`config.mk`:
```
export PLATFORM = ihp-sg13g2
export DESIGN_NAME = eth_rx_frame_ctrl
export DESIGN_NICKNAME = d
export VERILOG_FILES = /design/src/rtl/eth_rx_frame_ctrl.sv
export SDC_FILE = /design/constraint.sdc
export NUM_CORES = 1
export LEC_CHECK = 0
export ABC_AREA = 1
export BUFFER_PORTS_ARGS = -buffer_cell sg13g2_buf_2
export CAP_MARGIN = 30
export CORE_AREA = 20 20 240 243
export DETAILED_ROUTE_END_ITERATION = 6
export DIE_AREA = 0 0 260 263
export MAX_ROUTING_LAYER = Metal4
export PLACE_DENSITY = 0.78
export SLEW_MARGIN = 20
export SYNTH_ARGS = -nofsm -noshare
export SYNTH_HDL_FRONTEND = slang
export SYNTH_SLANG_ARGS = --single-unit
```
`constraint.sdc`:
```
create_clock -name clk -period 1.7 [get_ports clk]
set_input_delay 0.425 -clock clk [delete_from_list [all_inputs] [get_ports clk]]
set_output_delay 0.425 -clock clk [all_outputs]
set_load 0.05 [all_outputs]
```
`src/rtl/eth_rx_frame_ctrl.sv`:
```
// Serial Ethernet receive controller: preamble/SFD hunt, header and payload capture,
// and FCS check with a serial CRC-32. Every frame ends in one frame_done or one err pulse.
module eth_rx_frame_ctrl #(
  parameter int MAX_LEN_BYTES     = 1500,
  parameter int MIN_PAYLOAD_BYTES = 46,
  parameter int PREAMBLE_BYTES    = 7
) (
  input  logic        clk,
  input  logic        rst_n,
  input  logic        bit_valid,
  input  logic        bit_in,
  output logic        busy,
  output logic [47:0] dst_mac,
  output logic [47:0] src_mac,
  output logic [15:0] frame_len,
  output logic        hdr_valid,
  output logic [7:0]  pay_data,
  output logic        pay_valid,
  output logic        frame_done,
  output logic        crc_ok,
  output logic        err,
  output logic [1:0]  err_code
);

  // state   | meaning
  // HUNT    | sliding search for preamble + SFD
  // DST     | 48-bit destination MAC
  // SRC     | 48-bit source MAC
  // LEN     | 16-bit length field, validated on its last bit
  // PAYLOAD | real payload bytes, strobed on pay_valid
  // PAD     | pad bytes up to the minimum payload, CRC only
  // FCS     | 32-bit frame check sequence
  typedef enum logic [2:0] {HUNT, DST, SRC, LEN, PAYLOAD, PAD, FCS} state_t;

  localparam int          SFD_BITS  = (PREAMBLE_BYTES + 1) * 8;
  localparam logic [SFD_BITS-1:0] SFD = {{PREAMBLE_BYTES{8'hAA}}, 8'hAB};
  localparam logic [31:0] CRC_POLY  = 32'h04C1_1DB7;
  localparam logic [31:0] CRC_INIT  = 32'hFFFF_FFFF;
  localparam logic [31:0] CRC_RESID = 32'hC704_DD7B;
  localparam logic [15:0] MAX_LEN   = 16'(MAX_LEN_BYTES);
  localparam logic [15:0] MIN_PAY   = 16'(MIN_PAYLOAD_BYTES);
  localparam logic [15:0] TYPE_MIN  = 16'h0600;

  state_t      state;
  logic [63:0] sr;
  logic [31:0] crc;
  logic [2:0]  bit_cnt;
  logic [10:0] byte_cnt;
  logic [10:0] pad_bytes;
  logic [14:0] len_sr;
  logic [6:0]  byte_sr;

  logic [63:0] sr_next;
  logic [31:0] crc_next;
  logic [15:0] len_next;
  logic [15:0] pad_calc;
  logic        sfd_hit;
  logic        byte_end;
  logic        field_end;
  logic        len_bad;
  logic        len_type;

  always_comb begin
    sr_next   = {sr[62:0], bit_in};
    crc_next  = {crc[30:0], 1'b0} ^ ({32{crc[31] ^ bit_in}} & CRC_POLY);
    len_next  = {len_sr, bit_in};
    pad_calc  = (len_next < MIN_PAY) ? (MIN_PAY - len_next) : 16'd0;
    sfd_hit   = (sr_next[SFD_BITS-1:0] == SFD);
    byte_end  = (bit_cnt == 3'd7);
    field_end = byte_end && (byte_cnt == 11'd0);
    len_type  = (len_next >= TYPE_MIN);
    len_bad   = (len_next == 16'd0) || ((len_next > MAX_LEN) && !len_type);
  end

  always_ff @(posedge clk or negedge rst_n) begin
    if (!rst_n) begin
      state      <= HUNT;
      sr         <= '0;
      crc        <= CRC_INIT;
      bit_cnt    <= '0;
      byte_cnt   <= '0;
      pad_bytes  <= '0;
      len_sr     <= '0;
      byte_sr    <= '0;
      busy       <= 1'b0;
      dst_mac    <= '0;
      src_mac    <= '0;
      frame_len  <= '0;
      hdr_valid  <= 1'b0;
      pay_data   <= '0;
      pay_valid  <= 1'b0;
      frame_done <= 1'b0;
      crc_ok     <= 1'b0;
      err        <= 1'b0;
      err_code   <= '0;
    end else begin
      pay_valid  <= 1'b0;
      frame_done <= 1'b0;
      err        <= 1'b0;
      if (bit_valid) begin
        // byte_cnt is a per-field down-counter; field transitions below reload it
        if (state != HUNT) begin
          crc     <= crc_next;
          bit_cnt <= bit_cnt + 3'd1;
          if (byte_end && byte_cnt != 11'd0) byte_cnt <= byte_cnt - 11'd1;
        end
        case (state)
          HUNT: begin
            sr <= sr_next;
            if (sfd_hit) begin
              state     <= DST;
              sr        <= '0;
              busy      <= 1'b1;
              hdr_valid <= 1'b0;
              crc       <= CRC_INIT;
              bit_cnt   <= '0;
              byte_cnt  <= 11'd5;
            end
          end
          DST: begin
            dst_mac <= {dst_mac[46:0], bit_in};
            if (field_end) begin
              state    <= SRC;
              byte_cnt <= 11'd5;
            end
          end
          SRC: begin
            src_mac <= {src_mac[46:0], bit_in};
            if (field_end) begin
              state    <= LEN;
              byte_cnt <= 11'd1;
            end
          end
          LEN: begin
            len_sr <= len_next[14:0];
            if (field_end) begin
              frame_len <= len_next;
              hdr_valid <= 1'b1;
              if (len_bad || len_type) begin
                state    <= HUNT;
                busy     <= 1'b0;
                err      <= 1'b1;
                err_code <= len_type ? 2'd2 : 2'd1;
              end else begin
                state     <= PAYLOAD;
                byte_cnt  <= len_next[10:0] - 11'd1;
                pad_bytes <= pad_calc[10:0];
              end
            end
          end
          PAYLOAD: begin
            byte_sr <= {byte_sr[5:0], bit_in};
            if (byte_end) begin
              pay_data  <= {byte_sr, bit_in};
              pay_valid <= 1'b1;
              if (byte_cnt == 11'd0) begin
                if (pad_bytes != 11'd0) begin
                  state    <= PAD;
                  byte_cnt <= pad_bytes - 11'd1;
                end else begin
                  state    <= FCS;
                  byte_cnt <= 11'd3;
                end
              end
            end
          end
          PAD: begin
            if (field_end) begin
              state    <= FCS;
              byte_cnt <= 11'd3;
            end
          end
          FCS: begin
            if (field_end) begin
              state      <= HUNT;
              busy       <= 1'b0;
              frame_done <= 1'b1;
              crc_ok     <= (crc_next == CRC_RESID);
            end
          end
          default: state <= HUNT;
        endcase
      end
    end
  end

endmodule
```
==> results.ini, run 1 <==
[hold_path]
hp-class=register to register

[power_and_ir_drop]
ir_drop_uv=10480
cellLeakagePower_nw=1598
power_frac_comb_pct=7.8
powerDensity_nw_per_um2=639.5
p_int_mw=13.42
clockPowerShare_pct=34.6
power.share.sequential_pct=57.6
switching_power_mw=2.956
switching_share_pct=18.05

[sta]
period_share_pct=89.48
max_slew_margin_pct=87.09
fin_crit_ns=1.521
drv_fanout=0
tightest_slew_ns=0.3238
slew_viol_final=0
fin_skew_ns=0.006431
clock.fmax_mhz=657.4
setup_ws_ns=0.1788
setup_violations=0
rsz0062_at_grt=false
finalHoldViolCount=0

[status]
outcome=complete, no violations

[global_routing]
use_metal4_pct=0.1596
antenna_found_initial=0
grt_pass1_vias=9137
grt_usage_pct=10.10
grt_use_metal2_pct=18.21
grt_max_degree=9
grt_util_metal3_pct=11.50
grt-ovfl-total=0
busiest_layer=Metal2
grt_pass1_wl_mm=60.40

[worst_setup_path]
worstSetupEndpointType=register
critPathBufInv=2
worstPathMaxFanout=8
reg2reg_slack_ns=0.18
crit_required_ns=1.87
cpPeakStageDelay_ns=0.20
worstPathArrival_ns=1.70
critPathMostFrequentCell=nand2_1
crit_chain=nor2_1 -> nand2_1 -> nor2_1 -> nand2_1 -> nor2_2 -> nand2_2 -> nand2_2 -> nand2_1 -> buf_1 -> buf_1 -> nand2_1 -> o21ai_1
cp_top_family=simple AND/OR/NAND/NOR gates
cp_slowest_cell=dfrbpq_1
path_class=register to register
cp-start-kind=register

[placement]
post-dp-hpwl_mm=28.98
pre_cts_slack_ns=-0.02525
gp_congestion=0.6955
placedInstanceArea_um2=23540
port_buffers=131

[routing]
routed_wl_mm=38.12
dr_wl_metal4_um=774
drt_iter0_drc=361
avgViaCountPerCell=5.955
vias=8831
wl_metal3_mm=16.93
firstDrtPassIters=5
routedWlPerCell_um=25.71
wirelength_metal2_mm=20.41
drc=0
ant_nets=0

[cts]
clock_sinks=268
ctsHtreeMaxLevel=3
cts.path.max_buffers=3
hold_buffers=0
clk_latency_ns=0.30
root_buffer=buf_8
clkTransAtPathRegs_ns=0.03
cts_tree=done
numCtsBuffers=43

[layout]
post-route-util_pct=53.12
final_area_um2=25600
syn2layout_area_growth_pct=18.67
diodes=0
nNetsFinal=1482
drive_above_1_share_pct=16.72

[yosys]
synth_area_um2=21580
syn_nets=1206
ys_seq_elements=268
syn-instance-count=1202
yosysSeqAreaShare_pct=60.85
avgSynthCellArea_um2=17.95
ys_warn_count=1
synth_ff_type=dfrbpq_1
yosysUniqueCellTypes=30

[floorplan]
rows=58
die_h_um=263
core_area_um2=48200
dieArea_um2=68380
die_w_um=260
io_pins=132
initial_core_util_pct=44.77
taps=0

[flow_run]
max-cap-violations=0

synthesized netlist by cell type (all sizes together), types with 14 or more instances:
master / instances / area (um2)
nor3: 14 / 141.5
buf: 57 / 508.0
mux2: 89 / 1615
inv: 148 / 831.0
nand3: 62 / 562.5
a21oi: 67 / 613.3
xnor2: 14 / 203.2
nand2: 169 / 1241
dfrbpq: 268 / 13130
nor2: 133 / 1012
o21ai: 137 / 1243
final cells by class:
type                            count  area, um2
Clock buffer                       49       2027
Timing Repair Buffer              288       2495
Inverter                          148      831.0
Multi-Input combinational cell    729       7112
Sequential cell                   268      13130
Clock inverter                      1      10.89
Fill cell                        2545      22590
placed cells by master (no fill, tap or decap), types with 12 or more instances in the layout:
cell type,instances
xnor2_1,14
nor3_1,12
nand3_1,62
o21ai_1,137
buf_2,162
buf_8,14
nand2_1,165
buf_16,40
inv_1,142
nor2_1,119
nor2_2,14
mux2_1,89
a21oi_1,66
buf_1,117
dfrbpq_1,268
metrics by stage:
step           hold slack, ns  total power [mW]  cells  setup TNS, ns
2_1_floorplan          0.2668             10.28   1202              0
3_3_place_gp           0.2753             10.71   1431              0
3_5_place_dp           0.2808             10.77   1431       -0.09301
4_1_cts                0.2883             16.44   1481              0
5_1_grt                0.3011             16.86   1483              0
6_report               0.2909             16.37   1483              0
metal layers:
layer   share of wire [%]  up-vias
Metal5                  0        -
Metal4                2.0        0
Metal3                 44      115
Metal2                 54     4024
Metal1                  -     4692
worst min-delay path: cells and delay by family (launching register included):
family             cells  cell delay, ns
and+or+nand+nor        1            0.04
AOI/OAI and AO/OA      1            0.04
DFF                    1            0.18
flip-flops by register name, indices dropped and copies added, names as in the netlist, 6 cells and up:
name,count
pad_bytes,6
byte_cnt,11
frame_len,16
src_mac,48
dst_mac,48
pay_data,8
crc,32
byte_sr,7
sr,63
len_sr,15
kinds of logic after synthesis:
logic type                synth area share (%)
and+or+nand+nor                          14.99
DFF                                      60.85
AOI/OAI and AO/OA                        9.199
xor gates and xnor gates                 1.278
buffers and inverters                    6.206
muxes                                    7.484
final timing paths:
path / to / cells past startpoint / start
worst max-delay path: crc[2]$_DFFE_PN1P_ / 12 / sr[45]$_DFFE_PN0P_
worst min-delay path: pad_bytes[5]$_DFFE_PN0P_ / 2 / pad_bytes[5]$_DFFE_PN0P_
worst max register to register: crc[2]$_DFFE_PN1P_ / 12 / sr[45]$_DFFE_PN0P_
worst min register to register: pad_bytes[5]$_DFFE_PN0P_ / 2 / pad_bytes[5]$_DFFE_PN0P_
max in group asynchronous: byte_cnt[0]$_DFFE_PN0P_ / 4 / rst_n
min in group asynchronous: crc[1]$_DFFE_PN1P_ / 2 / rst_n
power groups by stage:
stage	Combinational (mW)	Sequential (mW)	Clock, mW
3_3_place_gp	1.24	9.48	0
6_report	1.28	9.43	5.66
3_5_place_dp	1.27	9.49	0
2_1_floorplan	0.671	9.61	0
5_1_grt	1.42	9.47	5.96
4_1_cts	1.28	9.43	5.72
timing repair:
item / in CTS / in global routing
setup buffers: 0 / 2
gates resized for setup: 0 / 4
endpoints found under the setup margin: 0 / 29
Note: power is estimated with default switching activity, not from simulation.
==> run 2: changes to the inputs <==
BUFFER_PORTS_ARGS = -buffer_cell sg13g2_buf_4   (was -buffer_cell sg13g2_buf_2)
SKIP_LAST_GASP = 1   (was default)
==> run 2 against run 1 <==
Global-route usage about the same. Core utilization is 1.5 points higher. Register-to-register slack worse by 0.02 ns. Combinational power is 6% higher. Routed wire length shrank 1.2%. Critical path depth rose by 2. Hold slack got worse by 0.0027 ns. Maximum frequency down 1.4%. Critical endpoint is now byte_cnt[2]$_DFFE_PN0P_. Highest routed layer unchanged.
==> results.ini, run 2 (synthesis gave the netlist of run 1 again) <==
[sta]
setup_ws_ns=0.1574
setup_violations=0
fin_crit_ns=1.543
drv_fanout=0
clock.fmax_mhz=648.2
tightest_slew_ns=0.3657
finalHoldViolCount=0
max_slew_margin_pct=85.42
rsz0062_at_grt=true
period_share_pct=90.74
fin_skew_ns=0.006362
slew_viol_final=0

[worst_setup_path]
cpPeakStageDelay_ns=0.20
crit_required_ns=1.88
reg2reg_slack_ns=0.16
cp_slowest_cell=dfrbpq_1
worstPathMaxFanout=7
worstPathArrival_ns=1.72
cp-start-kind=register
path_class=register to register
critPathMostFrequentCell=nand2_1
crit_chain=nor2_2 -> nand3_1 -> nor2_2 -> nand3_1 -> buf_2 -> nand2_1 -> nand2_1 -> nand3_1 -> buf_1 -> nand2_1 -> nor2b_1 -> nand2_1 -> nand2_1 -> nand2_1
cp_top_family=simple AND/OR/NAND/NOR gates
worstSetupEndpointType=register
critPathBufInv=2

[cts]
numCtsBuffers=43
clkTransAtPathRegs_ns=0.03
clk_latency_ns=0.30
ctsHtreeMaxLevel=3
cts.path.max_buffers=3
root_buffer=buf_8
hold_buffers=0
cts_tree=done
clock_sinks=268

[floorplan]
die_w_um=260
rows=58
io_pins=132
taps=0
die_h_um=263
initial_core_util_pct=44.77
dieArea_um2=68380
core_area_um2=48200

[global_routing]
grt_pass1_wl_mm=60.54
grt-ovfl-total=0
grt_max_degree=9
antenna_found_initial=0
grt_usage_pct=10.10
grt_pass1_vias=9156

[layout]
diodes=0
drive_above_1_share_pct=16.36
final_area_um2=26340
largest_reg_flops=63
top_regs=sr x63, dst_mac x48, src_mac x48
nNetsFinal=1484
syn2layout_area_growth_pct=22.06
final_cells=1485
largest-register=sr
final_cell_mix=dfrbpq_1 (268), nand2_1 (165), inv_1 (142), o21ai_1 (137), buf_4 (135)
layout_commonest_cell=dfrbpq_1

[placement]
gp_congestion=0.6997
placedInstanceArea_um2=24260
post-dp-hpwl_mm=28.66
dp_cells=1431
pre_cts_slack_ns=0.02677
port_buffers=131

[hold_path]
hp-class=register to register

[flow_run]
max-cap-violations=0

[routing]
firstDrtPassIters=4
ant_nets=0
wirelength_metal2_mm=20.13
wl_metal3_mm=16.91
avgViaCountPerCell=5.966
drt_iter0_drc=385
routedWlPerCell_um=25.36
dr_wl_metal4_um=619
routed_wl_mm=37.66
vias=8860
drc=0
top_layer_used=Metal4

[power_and_ir_drop]
powerDensity_nw_per_um2=623.6
cellLeakagePower_nw=1565
ir_drop_uv=17280

[status]
outcome=complete, no violations

## run 2: changes by cell type in the layout (fill, tap and decap cells not counted)
cell and delta:
buf_2 -136, buf_4 +131, buf_1 +6, buf_8 +1
nor2_1 +1, nor2_2 -1
## run 2: where the power goes
part	internal [mW]	total (mW)	switching, mW
registers	9.17	9.42	0.254
clock network	3.80	5.64	1.84
logic	0.513	1.36	0.849
## run 2: worst paths after layout
path | from | to | cells past startpoint
setup / recovery | byte_cnt[3]$_DFFE_PN0P_ | byte_cnt[2]$_DFFE_PN0P_ | 14
hold / removal | sr[14]$_DFFE_PN0P_ | sr[15]$_DFFE_PN0P_ | 2
setup reg to reg | byte_cnt[3]$_DFFE_PN0P_ | byte_cnt[2]$_DFFE_PN0P_ | 14
hold reg to reg | sr[14]$_DFFE_PN0P_ | sr[15]$_DFFE_PN0P_ | 2
max in group asynchronous | rst_n | len_sr[0]$_DFFE_PN0P_ | 4
min in group asynchronous | rst_n | dst_mac[23]$_DFFE_PN0P_ | 3
## run 2: timing repair
item,4_1_cts,5_1_grt
endpoints found under the setup margin,0,10
resized for setup,0,3
setup buffers,0,4
## run 2: through the flow
stage | hold WS (ns) | utilization, % | power [mW] | TNS (ns)
global route | 0.2911 | 54.64 | 16.90 | -0.008110
detailed placement | 0.2831 | 50.34 | 10.84 | 0
CTS | 0.2900 | 54.57 | 16.49 | 0
global placement | 0.2738 | 50.34 | 10.78 | 0
finish | 0.2882 | 54.64 | 16.42 | 0
floorplan | 0.2668 | - | 10.28 | 0
## run 2: metal layers
layer	vias up	GRT usage (%)
Metal1	4702	-
Metal2	4027	18.13
Metal3	131	11.67
Metal4	0	0.02553
Metal5	-	-
## run 2: area by class of cell
type | instances | area (um2)
inverter | 148 | 831.0
timing repair buffer | 290 | 3230
multi-input combinational | 729 | 7109
clock buffer | 49 | 2027
fill | 2511 | 21860
sequential | 268 | 13130
clock inverter | 1 | 10.89
## run 2: worst reg2reg max path, stage by stage, from the launching register on
cell,delay [ns]
dfrbpq_1,0.20
nor2_2,0.08
nand3_1,0.16
nor2_2,0.11
nand3_1,0.13
buf_2,0.14
nand2_1,0.04
nand2_1,0.09
nand3_1,0.10
buf_1,0.11
nand2_1,0.05
nor2b_1,0.08
nand2_1,0.06
nand2_1,0.04
nand2_1,0.04
